## config.mk

```make
export PLATFORM = ihp-sg13g2
export DESIGN_NAME = memory_bus_arbiter_flat
export DESIGN_NICKNAME = d
export VERILOG_FILES = /design/src/rtl/memory_bus_arbiter_if.sv /design/src/rtl/memory_bus_arbiter.sv /design/src/flat_wrapper.sv
export SDC_FILE = /design/constraint.sdc
export NUM_CORES = 1
export LEC_CHECK = 0
export BUFFER_PORTS_ARGS = -buffer_cell sg13g2_buf_2
export CORE_ASPECT_RATIO = 1.25
export CORE_MARGIN = 22
export CORE_UTILIZATION = 46
export DETAILED_ROUTE_END_ITERATION = 7
export PLACE_DENSITY = 0.78
export SETUP_SLACK_MARGIN = 0.02
export SLEW_MARGIN = 40
export SYNTH_ARGS = -nofsm -noshare
export SYNTH_HDL_FRONTEND = slang
export SYNTH_SLANG_ARGS = --single-unit
```

## constraint.sdc

```tcl
create_clock -name clk -period 3.8 [get_ports clk]
set_clock_uncertainty 0.1 [all_clocks]
set_input_delay 0.76 -clock clk [delete_from_list [all_inputs] [get_ports clk]]
set_output_delay 0.76 -clock clk [all_outputs]
set_load 0.01 [all_outputs]
```

## src/rtl/memory_bus_arbiter_if.sv

```systemverilog
// memory_bus_arbiter_if: bus bundle between the two requesters (core, host),
// the arbiter and the single fixed-latency memory port.
//   slave  : arbiter view (takes requests, drives acks and the memory strobes)
//   master : requester/memory view (drives requests and memory read data)
interface memory_bus_arbiter_if;
    // core requester
    logic        core_req;
    logic        core_we;
    logic [31:0] core_addr;
    logic [31:0] core_wdata;
    logic        core_ack;
    logic [31:0] core_rdata;
    // host / controller requester
    logic        host_req;
    logic        host_we;
    logic [31:0] host_addr;
    logic [31:0] host_wdata;
    logic        host_ack;
    logic [31:0] host_rdata;
    logic        host_lock;
    // memory port
    logic        mem_read;
    logic        mem_write;
    logic [31:0] mem_addr;
    logic [31:0] mem_wdata;
    logic [31:0] mem_rdata;
    // status
    logic        busy;
    logic        grant;

    modport slave (
        input  core_req, core_we, core_addr, core_wdata,
        output core_ack, core_rdata,
        input  host_req, host_we, host_addr, host_wdata, host_lock,
        output host_ack, host_rdata,
        output mem_read, mem_write, mem_addr, mem_wdata,
        input  mem_rdata,
        output busy, grant
    );

    modport master (
        output core_req, core_we, core_addr, core_wdata,
        input  core_ack, core_rdata,
        output host_req, host_we, host_addr, host_wdata, host_lock,
        input  host_ack, host_rdata,
        input  mem_read, mem_write, mem_addr, mem_wdata,
        output mem_rdata,
        input  busy, grant
    );
endinterface

```

## src/rtl/memory_bus_arbiter.sv

```systemverilog
// memory_bus_arbiter: shares one fixed-latency memory port between the core
// (port 0) and the host/controller path (port 1). One transaction at a time:
// IDLE -> ACCESS (MEM_LATENCY cycles of strobe) -> RESP (one-cycle ack) -> IDLE.
// Optional feature macro: ARBITER_ROUND_ROBIN_EN
//   undefined : fixed priority, host wins every tie
//   defined   : ties go to the port not granted last time (first tie -> core)
module memory_bus_arbiter #(
    parameter int unsigned MEM_LATENCY = 1
) (
    input  logic                 clk,
    input  logic                 reset,
    memory_bus_arbiter_if.slave  bus
);

    typedef enum logic [1:0] {
        IDLE   = 2'd0,
        ACCESS = 2'd1,
        RESP   = 2'd2
    } state_t;

    // Strobe cycles remaining after the current one; loaded on grant.
    localparam logic [3:0] COUNT_INIT = 4'(MEM_LATENCY - 1);

    state_t      state_r;
    logic [3:0]  count_r;
    logic [31:0] addr_r;
    logic [31:0] wdata_r;
    logic [31:0] rdata_r;
    logic        mem_read_r;
    logic        mem_write_r;
    logic        core_ack_r;
    logic        host_ack_r;
    logic        busy_r;
    logic        grant_r;
`ifdef ARBITER_ROUND_ROBIN_EN
    logic        last_grant_r;
`endif

    logic        core_eligible_s;
    logic        host_eligible_s;
    logic        any_eligible_s;
    logic        pick_host_s;
    logic        sel_we_s;
    logic [31:0] sel_addr_s;
    logic [31:0] sel_wdata_s;

    // Eligibility, winner selection and the winner's request fields.
    always_comb begin
        core_eligible_s = bus.core_req & ~bus.host_lock;
        host_eligible_s = bus.host_req;
        any_eligible_s  = core_eligible_s | host_eligible_s;
`ifdef ARBITER_ROUND_ROBIN_EN
        if (core_eligible_s && host_eligible_s) begin
            pick_host_s = ~last_grant_r;
        end else begin
            pick_host_s = host_eligible_s;
        end
`else
        pick_host_s = host_eligible_s;
`endif
        if (pick_host_s) begin
            sel_we_s    = bus.host_we;
            sel_addr_s  = bus.host_addr;
            sel_wdata_s = bus.host_wdata;
        end else begin
            sel_we_s    = bus.core_we;
            sel_addr_s  = bus.core_addr;
            sel_wdata_s = bus.core_wdata;
        end
    end

    // Transaction FSM; every output is a register updated here.
    always_ff @(posedge clk or posedge reset) begin
        if (reset) begin
            state_r      <= IDLE;
            count_r      <= 4'd0;
            addr_r       <= 32'd0;
            wdata_r      <= 32'd0;
            rdata_r      <= 32'd0;
            mem_read_r   <= 1'b0;
            mem_write_r  <= 1'b0;
            core_ack_r   <= 1'b0;
            host_ack_r   <= 1'b0;
            busy_r       <= 1'b0;
            grant_r      <= 1'b0;
`ifdef ARBITER_ROUND_ROBIN_EN
            last_grant_r <= 1'b1;
`endif
        end else begin
            case (state_r)
                IDLE: begin
                    core_ack_r <= 1'b0;
                    host_ack_r <= 1'b0;
                    if (any_eligible_s) begin
                        grant_r      <= pick_host_s;
`ifdef ARBITER_ROUND_ROBIN_EN
                        last_grant_r <= pick_host_s;
`endif
                        addr_r       <= sel_addr_s;
                        wdata_r      <= sel_wdata_s;
                        mem_read_r   <= ~sel_we_s;
                        mem_write_r  <= sel_we_s;
                        count_r      <= COUNT_INIT;
                        busy_r       <= 1'b1;
                        state_r      <= ACCESS;
                    end
                end
                ACCESS: begin
                    if (count_r == 4'd0) begin
                        // Last strobe cycle: memory data is valid now.
                        if (mem_read_r) begin
                            rdata_r <= bus.mem_rdata;
                        end
                        mem_read_r  <= 1'b0;
                        mem_write_r <= 1'b0;
                        core_ack_r  <= ~grant_r;
                        host_ack_r  <= grant_r;
                        state_r     <= RESP;
                    end else begin
                        count_r <= count_r - 4'd1;
                    end
                end
                RESP: begin
                    core_ack_r <= 1'b0;
                    host_ack_r <= 1'b0;
                    busy_r     <= 1'b0;
                    state_r    <= IDLE;
                end
                default: begin
                    mem_read_r  <= 1'b0;
                    mem_write_r <= 1'b0;
                    core_ack_r  <= 1'b0;
                    host_ack_r  <= 1'b0;
                    busy_r      <= 1'b0;
                    state_r     <= IDLE;
                end
            endcase
        end
    end

    assign bus.mem_read   = mem_read_r;
    assign bus.mem_write  = mem_write_r;
    assign bus.mem_addr   = addr_r;
    assign bus.mem_wdata  = wdata_r;
    assign bus.core_ack   = core_ack_r;
    assign bus.host_ack   = host_ack_r;
    assign bus.core_rdata = rdata_r;
    assign bus.host_rdata = rdata_r;
    assign bus.busy       = busy_r;
    assign bus.grant      = grant_r;

endmodule
```

## src/flat_wrapper.sv

```systemverilog
// flat-port wrapper written by rule: the top's interface ports become plain ports
module memory_bus_arbiter_flat 
#(
    parameter int unsigned MEM_LATENCY = 1
)
  (clk, reset, bus_core_req, bus_core_we, bus_core_addr, bus_core_wdata, bus_core_ack, bus_core_rdata, bus_host_req, bus_host_we, bus_host_addr, bus_host_wdata, bus_host_lock, bus_host_ack, bus_host_rdata, bus_mem_read, bus_mem_write, bus_mem_addr, bus_mem_wdata, bus_mem_rdata, bus_busy, bus_grant);
  memory_bus_arbiter_if bus_i ();
  input  logic clk;
  input  logic reset;
  input wire logic [$bits(bus_i.core_req)-1:0] bus_core_req;
  input wire logic [$bits(bus_i.core_we)-1:0] bus_core_we;
  input wire logic [$bits(bus_i.core_addr)-1:0] bus_core_addr;
  input wire logic [$bits(bus_i.core_wdata)-1:0] bus_core_wdata;
  output wire logic [$bits(bus_i.core_ack)-1:0] bus_core_ack;
  output wire logic [$bits(bus_i.core_rdata)-1:0] bus_core_rdata;
  input wire logic [$bits(bus_i.host_req)-1:0] bus_host_req;
  input wire logic [$bits(bus_i.host_we)-1:0] bus_host_we;
  input wire logic [$bits(bus_i.host_addr)-1:0] bus_host_addr;
  input wire logic [$bits(bus_i.host_wdata)-1:0] bus_host_wdata;
  input wire logic [$bits(bus_i.host_lock)-1:0] bus_host_lock;
  output wire logic [$bits(bus_i.host_ack)-1:0] bus_host_ack;
  output wire logic [$bits(bus_i.host_rdata)-1:0] bus_host_rdata;
  output wire logic [$bits(bus_i.mem_read)-1:0] bus_mem_read;
  output wire logic [$bits(bus_i.mem_write)-1:0] bus_mem_write;
  output wire logic [$bits(bus_i.mem_addr)-1:0] bus_mem_addr;
  output wire logic [$bits(bus_i.mem_wdata)-1:0] bus_mem_wdata;
  input wire logic [$bits(bus_i.mem_rdata)-1:0] bus_mem_rdata;
  output wire logic [$bits(bus_i.busy)-1:0] bus_busy;
  output wire logic [$bits(bus_i.grant)-1:0] bus_grant;
  assign bus_i.core_req = bus_core_req;
  assign bus_i.core_we = bus_core_we;
  assign bus_i.core_addr = bus_core_addr;
  assign bus_i.core_wdata = bus_core_wdata;
  assign bus_core_ack = bus_i.core_ack;
  assign bus_core_rdata = bus_i.core_rdata;
  assign bus_i.host_req = bus_host_req;
  assign bus_i.host_we = bus_host_we;
  assign bus_i.host_addr = bus_host_addr;
  assign bus_i.host_wdata = bus_host_wdata;
  assign bus_i.host_lock = bus_host_lock;
  assign bus_host_ack = bus_i.host_ack;
  assign bus_host_rdata = bus_i.host_rdata;
  assign bus_mem_read = bus_i.mem_read;
  assign bus_mem_write = bus_i.mem_write;
  assign bus_mem_addr = bus_i.mem_addr;
  assign bus_mem_wdata = bus_i.mem_wdata;
  assign bus_i.mem_rdata = bus_mem_rdata;
  assign bus_busy = bus_i.busy;
  assign bus_grant = bus_i.grant;
  memory_bus_arbiter #(.MEM_LATENCY(MEM_LATENCY)) u_core (.clk(clk), .reset(reset), .bus(bus_i));
endmodule
```

==> impl_results.md, run 1 <==
- Synthesized area per cell: 17.9 um2
- Clock Latency Late Sink: 0.29 ns
- CTS Sinks: 108
- Flop2flop setup slack: 2.24 ns
- RSZ-0062 raised after global routing: no
- R2R cell count: 6
- Post-DP HPWL: 20.5 mm
- First-pass detailed-route iteration total: 4
- Inst Count DP: 802
- Cells after Synth: 508
- Largest net degree at the start of global routing: 17
- Metal4 Use GR: 0.121%
- Failing checks: fanout limit
- Wirelength, routed: 23.8 mm
- Mapped cell area: 9070 um2
- Simple-Gate Fraction of Synth Area: 13.9%
- GRT Total Usage: 9.09%
- FP Rows: 41
- Worst EP required: 3.86 ns
- Vias in the first global route: 4594
- # Post-CTS Setup Buffers: 0
- Final Cell Area: 12400 um2
- Worst-path fanout max: 8
- Worst-path clk slew: 0.03 ns
- Grt Metal3 use: 15.8%
- Pins over their fanout limit: 1
- Global route overflow: 0
- Synth unique cells: 20
- Hold Vio Cnt, Final: 0
- Ys Warns: 1
- Via count: 4443
- Worst r2r src: u_core.count_r[0]
- Hold crit path type: flop to flop
- Mux cell area share after synthesis: 6.60%
- Die X: 170 um
- Slew @ Worst Pin: 0.355 ns
- Busiest metal layer after global routing: Metal2
- Vias/cell: 5.40
- Fmax: 0.535 GHz
- Setup crit end kind: flop
- Final Wtd Congestion: 0.644
- DRT antenna net count: 0
- Register area share after synthesis: 58.3%
- Cts bufs inserted: 17
- Clk buf depth: 2
- Max Cap Violations: 0
- Initial drt markers: 178
- Post-Synthesis Net Count: 675
- RR Endpoint: u_core.bus.core_rdata[5]
- Maximum VDD drop: 0.0123 V
- Full die area: 34100 um2
- Yosys reg bits: 108
- Starting density of the core: 46.7%
- Fin crit period: 1.87 ns
- Crit path kind: input pin to flop
- IO Pins: 301
- First-pass GRT wire length: 34.4 mm
- CTS tree: done
- P&R area growth vs syn: 37.0%
- Hold buffer count at cts: 0
- Status: finished with violations
- Layout Cells excl Fill: 823
- Setup crit end: u_core.bus.mem_addr[15]
- I/O Buffers: 300
- Well tap count: 0
- Post_cts resized: 0
- Slew Limit Fails: 0
- Most frequent cells in the layout: buf_2 (300), dfrbpq_1 (108), o21ai_1 (72)
- Core area: 19400 um2
- Fraction of the mapped netlist area in compound gates: 14.3%
- CP Launch Type: input pin
- Avg WL per Cell: 28.9 um
- Hold depth: 2
- DRC Markers: 0
- H-tree depth: 4
- Initial antenna violation count: 0
- Power Dens Cells: 378 nW/um2
- Post-DP Area: 11700 um2
- Critical path data arrival time: 1.93 ns
- Commonest non-fill, non-tap cell in the layout: buf_2
- Chip height: 201 um
- Fraction of layout cells with a size suffix above 1: 38.9%
- TNS Setup: 0 ns
- Final period util: 49.1%
- Root Buffer: buf_8
- Post-layout nets: 988
- Main synth FF type: dfrbpq_1
- Finish-stage setup viols: 0
- Largest family of logic cells by synthesized area: compound AO/OA/AOI/OAI gates
- Post-synthesis xor/xnor area fraction: 0%
- Antenna Cells: 0
- Metal2 usage: 21.1%
- CP Launch Point: bus_core_req
- Worst relative slew slack: 85.8%
- Cell leakage power: 0.537 uW
-- logic make-up (layout without fill, tap and decap cells) --
group                  Yosys count  after routing
AND/OR/NAND/NOR                150            150
AO/OA/AOI/OAI                  142            142
flip-flops                     108            108
buffers and inverters           75            390
multiplexers                    33             33
-- how the worst min path moves through the flow --
stage	to	slack (ns)	startpoint
after detailed placement	u_core.bus.mem_wdata[5]	0.18	u_core.bus.mem_wdata[5]
after global placement	u_core.bus.mem_addr[22]	0.17	u_core.bus.mem_addr[22]
after CTS	u_core.bus.mem_wdata[5]	0.19	u_core.bus.mem_wdata[5]
after global routing	u_core.bus.mem_wdata[31]	0.20	u_core.bus.mem_wdata[31]
final	u_core.bus.mem_wdata[31]	0.18	u_core.bus.mem_wdata[31]
after floorplan	u_core.count_r[3]	0.18	u_core.count_r[3]
-- power breakdown --
group / switching, uW / internal (uW) / total, uW
clock network: 312 / 632 / 945
registers: 198 / 2240 / 2440
logic: 687 / 627 / 1310
total: 1200 / 3500 / 4700
-- layout make-up --
type	instances	area, um2
Clock buffer	17	749
Clock inverter	4	21.8
Fill cell	965	6990
Inverter	8	43.5
Multi-Input combinational cell	325	3160
Sequential cell	108	5290
Timing Repair Buffer	361	3160
-- per-stage QoR --
stage | hold slack (ns) | util, % | worst slack, ns | power (uW)
2_1_floorplan | 0.175 | - | 0.877 | 3110
3_3_place_gp | 0.170 | 60.0 | 1.63 | 3740
3_5_place_dp | 0.176 | 60.0 | 1.58 | 3780
4_1_cts | 0.185 | 64.0 | 1.89 | 4730
5_1_grt | 0.198 | 64.0 | 1.76 | 4910
6_report | 0.182 | 64.0 | 1.93 | 4700
-- layer usage --
| metal | up-vias | routed length, um |
|---|---|---|
| Metal1 | 2386 | - |
| Metal4 | 0 | 260 |
| Metal3 | 47 | 11800 |
| Metal2 | 2010 | 11700 |
| Metal5 | - | 0 |
-- flip-flops by register name, summed over array words and instances, names as in the netlist --
name,cells
u_core.bus.host_ack,1
u_core.state_r,2
u_core.bus.mem_write,1
u_core.bus.mem_wdata,32
u_core.bus.grant,1
u_core.bus.busy,1
u_core.bus.core_ack,1
u_core.bus.mem_read,1
u_core.bus.mem_addr,32
u_core.count_r,4
u_core.bus.core_rdata,32
-- synth_stat cells (2+ instances only) --
| cell type | n | area (um2) |
|---|---|---|
| nor2_1 | 2 | 14.5 |
| buf_1 | 54 | 392 |
| dfrbpq_1 | 108 | 5290 |
| o21ai_1 | 72 | 653 |
| nor3_1 | 2 | 18.1 |
| nand2b_1 | 4 | 36.3 |
| buf_8 | 5 | 118 |
| buf_2 | 8 | 72.6 |
| mux2_1 | 33 | 599 |
| a22oi_1 | 6 | 65.1 |
| inv_1 | 8 | 43.5 |
| nand3_1 | 2 | 18.1 |
| a21oi_1 | 64 | 581 |
| nand2_1 | 67 | 486 |
| nor2b_1 | 68 | 617 |
-- critical path, cell delays in order --
cell,delay [ns]
buf_2,0.06
nor2b_1,0.09
o21ai_1,0.30
buf_1,0.21
buf_1,0.18
buf_1,0.19
nand2_1,0.09
o21ai_1,0.05
No activity file was read; power rests on OpenSTA's default activity.
==> inputs of run 2 (changes only) <==
clock period = 1.85 ns   (was 3.8 ns; I/O delays follow)
==> impl_results.md, run 2 (synthesis results as in run 1) <==
- Busiest metal layer after global routing: Metal2
- Most frequent cells in the layout: buf_2 (305), dfrbpq_1 (108), o21ai_1 (72)
- CTS tree: done
- I/O Buffers: 300
- Maximum VDD drop: 0.0128 V
- Failing checks: fanout limit
- Via count: 4542
- Vias in the first global route: 4699
- TNS Setup: 0 ns
- Fmax: 0.717 GHz
- Pins over their fanout limit: 1
- Grt Metal3 use: 16.7%
- Post-layout nets: 1001
- Hold crit path type: input pin to flop
- Worst-path clk slew: 0.03 ns
- Final Cell Area: 12600 um2
- Vias/cell: 5.43
- Starting density of the core: 46.7%
- CP Launch Type: flop
- Hold Vio Cnt, Final: 0
- P&R area growth vs syn: 38.4%
- First-pass GRT wire length: 35.7 mm
- Max Cap Violations: 0
- Post-DP HPWL: 21.3 mm
- Antenna Cells: 0
- Full die area: 34100 um2
- CTS Sinks: 108
- Die X: 170 um
- Chip height: 201 um
- Power Dens Cells: 775 nW/um2
- Setup crit end kind: flop
- Well tap count: 0
- Critical-path cell list: nor4_2 > and2_1 > nand2_2 > buf_1 > mux2_1
- DRC Markers: 0
- Final period util: 75.3%
- Worst-path fanout max: 8
- Finish-stage setup viols: 0
- FP Rows: 41
- Avg WL per Cell: 29.4 um
- Fraction of layout cells with a size suffix above 1: 39.2%
- CP max-delay cell: dfrbpq_1
- Status: finished with violations
- Clk buf depth: 2
- # Post-CTS Setup Buffers: 0
- Critical path's largest stage delay: 0.22 ns
- Crit path kind: flop to flop
- Layout Cells excl Fill: 836
- Worst relative slew slack: 90.3%
- Initial drt markers: 166
- Worst EP required: 1.92 ns
- Metal4 Use GR: 0.0135%
- Global route overflow: 0
- Wirelength, routed: 24.5 mm
- Root Buffer: buf_8
- RSZ-0062 raised after global routing: no
- Initial antenna violation count: 0
- Final Wtd Congestion: 0.640
- Largest net degree at the start of global routing: 17
- First-pass detailed-route iteration total: 4
- Slew @ Worst Pin: 0.243 ns
- Metal2 usage: 21.9%
- Slew Limit Fails: 0
- IO Pins: 301
- Post_cts resized: 0
- H-tree depth: 4
- Inst Count DP: 815
- Commonest non-fill, non-tap cell in the layout: buf_2
- Cell leakage power: 0.536 uW
- Fill cell count: 925
- Post-DP Area: 11800 um2
- Hold buffer count at cts: 0
- DRT antenna net count: 0
- Core area: 19400 um2
- Critical path data arrival time: 1.47 ns
- GRT Total Usage: 9.51%
- Fin crit period: 1.39 ns
- Cts bufs inserted: 17
- Clock Latency Late Sink: 0.29 ns
-- run 2: cell types whose count changed in the layout (fill, tap and decap cells not counted), sizes merged --
cell,before,now
buf,378,391
-- run 2: layout make-up --
| class | count | area [um2] | area share (%) |
|---|---|---|---|
| multi-input combinational | 325 | 3160 | 25.1 |
| inverter | 8 | 45.4 | 0.361 |
| timing repair buffer | 374 | 3290 | 26.2 |
| clock inverter | 4 | 21.8 | 0.173 |
| clock buffer | 17 | 749 | 5.97 |
| sequential | 108 | 5290 | 42.1 |
-- run 2: critical path, delay by kind of cell, from the launching register on --
family / cells / cell delay [ns]
buf+inv: 1 / 0.21
flops: 1 / 0.22
mux: 1 / 0.18
simple gates: 3 / 0.56
-- run 2: final timing paths --
check / startpoint / endpoint / slack (ns) / cells past startpoint
max: u_core.count_r[0] / u_core.bus.core_rdata[1] / 0.46 / 5
min: bus_mem_rdata[17] / u_core.bus.core_rdata[17] / 0.17 / 2
max reg2reg: u_core.count_r[0] / u_core.bus.core_rdata[1] / 0.46 / 5
min reg2reg: u_core.bus.mem_addr[31] / u_core.bus.mem_addr[31] / 0.18 / 2
max in group asynchronous: reset / u_core.bus.mem_wdata[6] / 0.94 / 4
min in group asynchronous: reset / u_core.bus.mem_wdata[15] / 0.25 / 2
-- run 2: power breakdown --
part / switching, uW / total, uW / internal, uW
Clock: 642 / 1940 / 1300
Combinational: 1440 / 2770 / 1340
Sequential: 408 / 5010 / 4600
-- run 2: stage by stage --
step	setup WS [ns]	hold WS (ns)	util, %	total power (uW)
after floorplan	0.227	0.175	-	6370
after global placement	0.400	0.171	60.7	7750
after detailed placement	0.355	0.175	60.7	7840
after CTS	0.468	0.155	64.7	9810
after global routing	0.355	0.151	64.7	10200
final	0.456	0.172	64.7	9730
-- run 2: routing by layer --
metal,vias to the layer above,routed length (um)
Metal5,-,0
Metal4,0,184
Metal3,48,12600
Metal2,2079,11800
Metal1,2415,-
==> inputs of run 3 (changes only) <==
clock period = 1.3 ns   (was 1.85 ns; I/O delays follow)
==> impl_results.md, run 3 (synthesis results as in run 1) <==
- Sw frac: 25.3%
- Cell leakage power: 0.523 uW
- Wirelength, routed: 24.7 mm
- Fill cell count: 924
- P_int: 10500 uW
- Delay-heaviest family, CP: simple AND/OR/NAND/NOR gates
- Clk buf depth: 2
- First-pass detailed-route iteration total: 4
- Initial antenna violation count: 0
- Worst-path fanout max: 8
- CTS tree: done
- Worst EP required: 1.38 ns
- P&R area growth vs syn: 41.7%
- CTS Sinks: 108
- CP Launch Type: flop
- Critical path's largest stage delay: 0.19 ns
- Core area: 19400 um2
- Well tap count: 0
- GRT Total Usage: 9.60%
- CP max-delay cell: dfrbpq_1
- Max Cap Violations: 0
- Initial drt markers: 175
- Critical-path cell list: nor4_2 > and2_2 > nand2_2 > buf_8 > buf_4 > mux2_1
- Fmax: 0.813 GHz
- H-tree depth: 4
- WP buf/inv: 2
- Largest net degree at the start of global routing: 17
- Hold Vio Cnt, Final: 0
- DRT antenna net count: 0
- Hold_ws: 0.0492 ns
- Fraction of layout cells with a size suffix above 1: 42.2%
- Clock share of power: 19.7%
- Metal2 WL: 11.9 mm
- Worst-path clk slew: 0.03 ns
- Fin crit period: 1.23 ns
- Hold buffer count at cts: 0
- Cts bufs inserted: 17
- IO Pins: 301
- Via count: 4552
- Crit path kind: flop to flop
- Root Buffer: buf_8
- Seq pwr share: 50.8%
- Commonest non-fill, non-tap cell in the layout: buf_2
- Failing checks: fanout limit
- Worst relative slew slack: 90.9%
- Metal4 routed wirelength: 383 um
- Avg WL per Cell: 29.3 um
- TNS Setup: 0 ns
- Slew Limit Fails: 0
- Full die area: 34100 um2
- RSZ-0062 raised after global routing: no
- Global route overflow: 0
- Die X: 170 um
- Sw power: 3550 uW
- First-pass GRT wire length: 35.6 mm
- Starting density of the core: 46.7%
- Clock Latency Late Sink: 0.30 ns
- Comb pwr share: 29.4%
- Vias in the first global route: 4713
- FP Rows: 41
- Finish-stage setup viols: 0
- Post-layout nets: 1010
- Slew @ Worst Pin: 0.229 ns
- Hold crit path type: input pin to flop
- Pins over their fanout limit: 1
- Post-DP HPWL: 21.3 mm
- Critical path data arrival time: 1.31 ns
- Vias/cell: 5.39
- Post-DP Area: 12000 um2
- Final Wtd Congestion: 0.626
- Final Cell Area: 12900 um2
- Power Dens Cells: 1090 nW/um2
- DRC Markers: 0
- Metal3 WL: 12.4 mm
- I/O Buffers: 300
- Chip height: 201 um
- Setup crit end kind: flop
- Most frequent cells in the layout: buf_2 (317), dfrbpq_1 (107), o21ai_1 (72)
- Status: finished with violations
- Final period util: 94.6%
- Maximum VDD drop: 0.0236 V
- Antenna Cells: 0
==> run 3: worst paths after layout <==
kind	slack (ns)	depth (start not counted)	from	end
worst min-delay path	0.05	2	bus_mem_rdata[30]	u_core.bus.core_rdata[30]
worst max-delay path	0.07	6	u_core.count_r[3]	u_core.bus.core_rdata[7]
worst min register to register	0.18	2	u_core.bus.mem_addr[1]	u_core.bus.mem_addr[1]
min in group asynchronous	0.21	3	reset	u_core.bus.mem_addr[18]
max in group asynchronous	0.57	4	reset	u_core.bus.mem_wdata[29]
worst max register to register	0.07	6	u_core.count_r[3]	u_core.bus.core_rdata[7]
==> run 3: area by class of cell <==
type	instances	area, um2	area share, %
clock buffers	17	749	5.83
clock inverters	4	21.8	0.169
inverters	8	49.0	0.381
multi-input cells	325	3160	24.6
flip-flops and latches	108	5290	41.2
repair buffers	383	3590	27.9
==> run 3: what timing repair did <==
action,CTS,global route
pin swaps,1,2
resized for setup,6,5
setup endpoints to repair,19,36
setup buffers,1,3
endpoints found under the hold margin,0,0
==> run 3: worst register-to-register path, stage by stage (launching register included) <==
cell	delay, ns
dfrbpq_1	0.19
nor4_2	0.18
and2_2	0.16
nand2_2	0.11
buf_8	0.12
buf_4	0.11
mux2_1	0.14
==> run 3: through the flow <==
| step | cells | util [%] | worst slack, ns | total power (uW) |
|---|---|---|---|---|
| 2_1_floorplan | 508 | - | 0.154 | 9060 |
| 3_3_place_gp | 819 | 61.9 | 0.0320 | 11100 |
| 3_5_place_dp | 821 | 62.0 | -0.228 | 11300 |
| 4_1_cts | 843 | 66.1 | 0.0176 | 14100 |
| 5_1_grt | 845 | 66.2 | 0.0166 | 14700 |
| 6_report | 845 | 66.2 | 0.0699 | 14000 |
==> run 3: metal layers <==
metal | vias up | part of all wire (%) | global-route usage (%)
Metal5 | - | 0 | 0
Metal4 | 0 | 1.5 | 0.0809
Metal3 | 75 | 50 | 16.5
Metal2 | 2047 | 48 | 22.5
Metal1 | 2430 | - | -
==> run 3: power by group through the flow <==
stage / sequential [uW] / combinational [uW] / clock [uW]
3_3_place_gp: 7120 / 3990 / 0
5_1_grt: 7270 / 4470 / 2940
4_1_cts: 7150 / 4140 / 2810
2_1_floorplan: 7340 / 1720 / 0
3_5_place_dp: 7170 / 4100 / 0
6_report: 7130 / 4130 / 2770
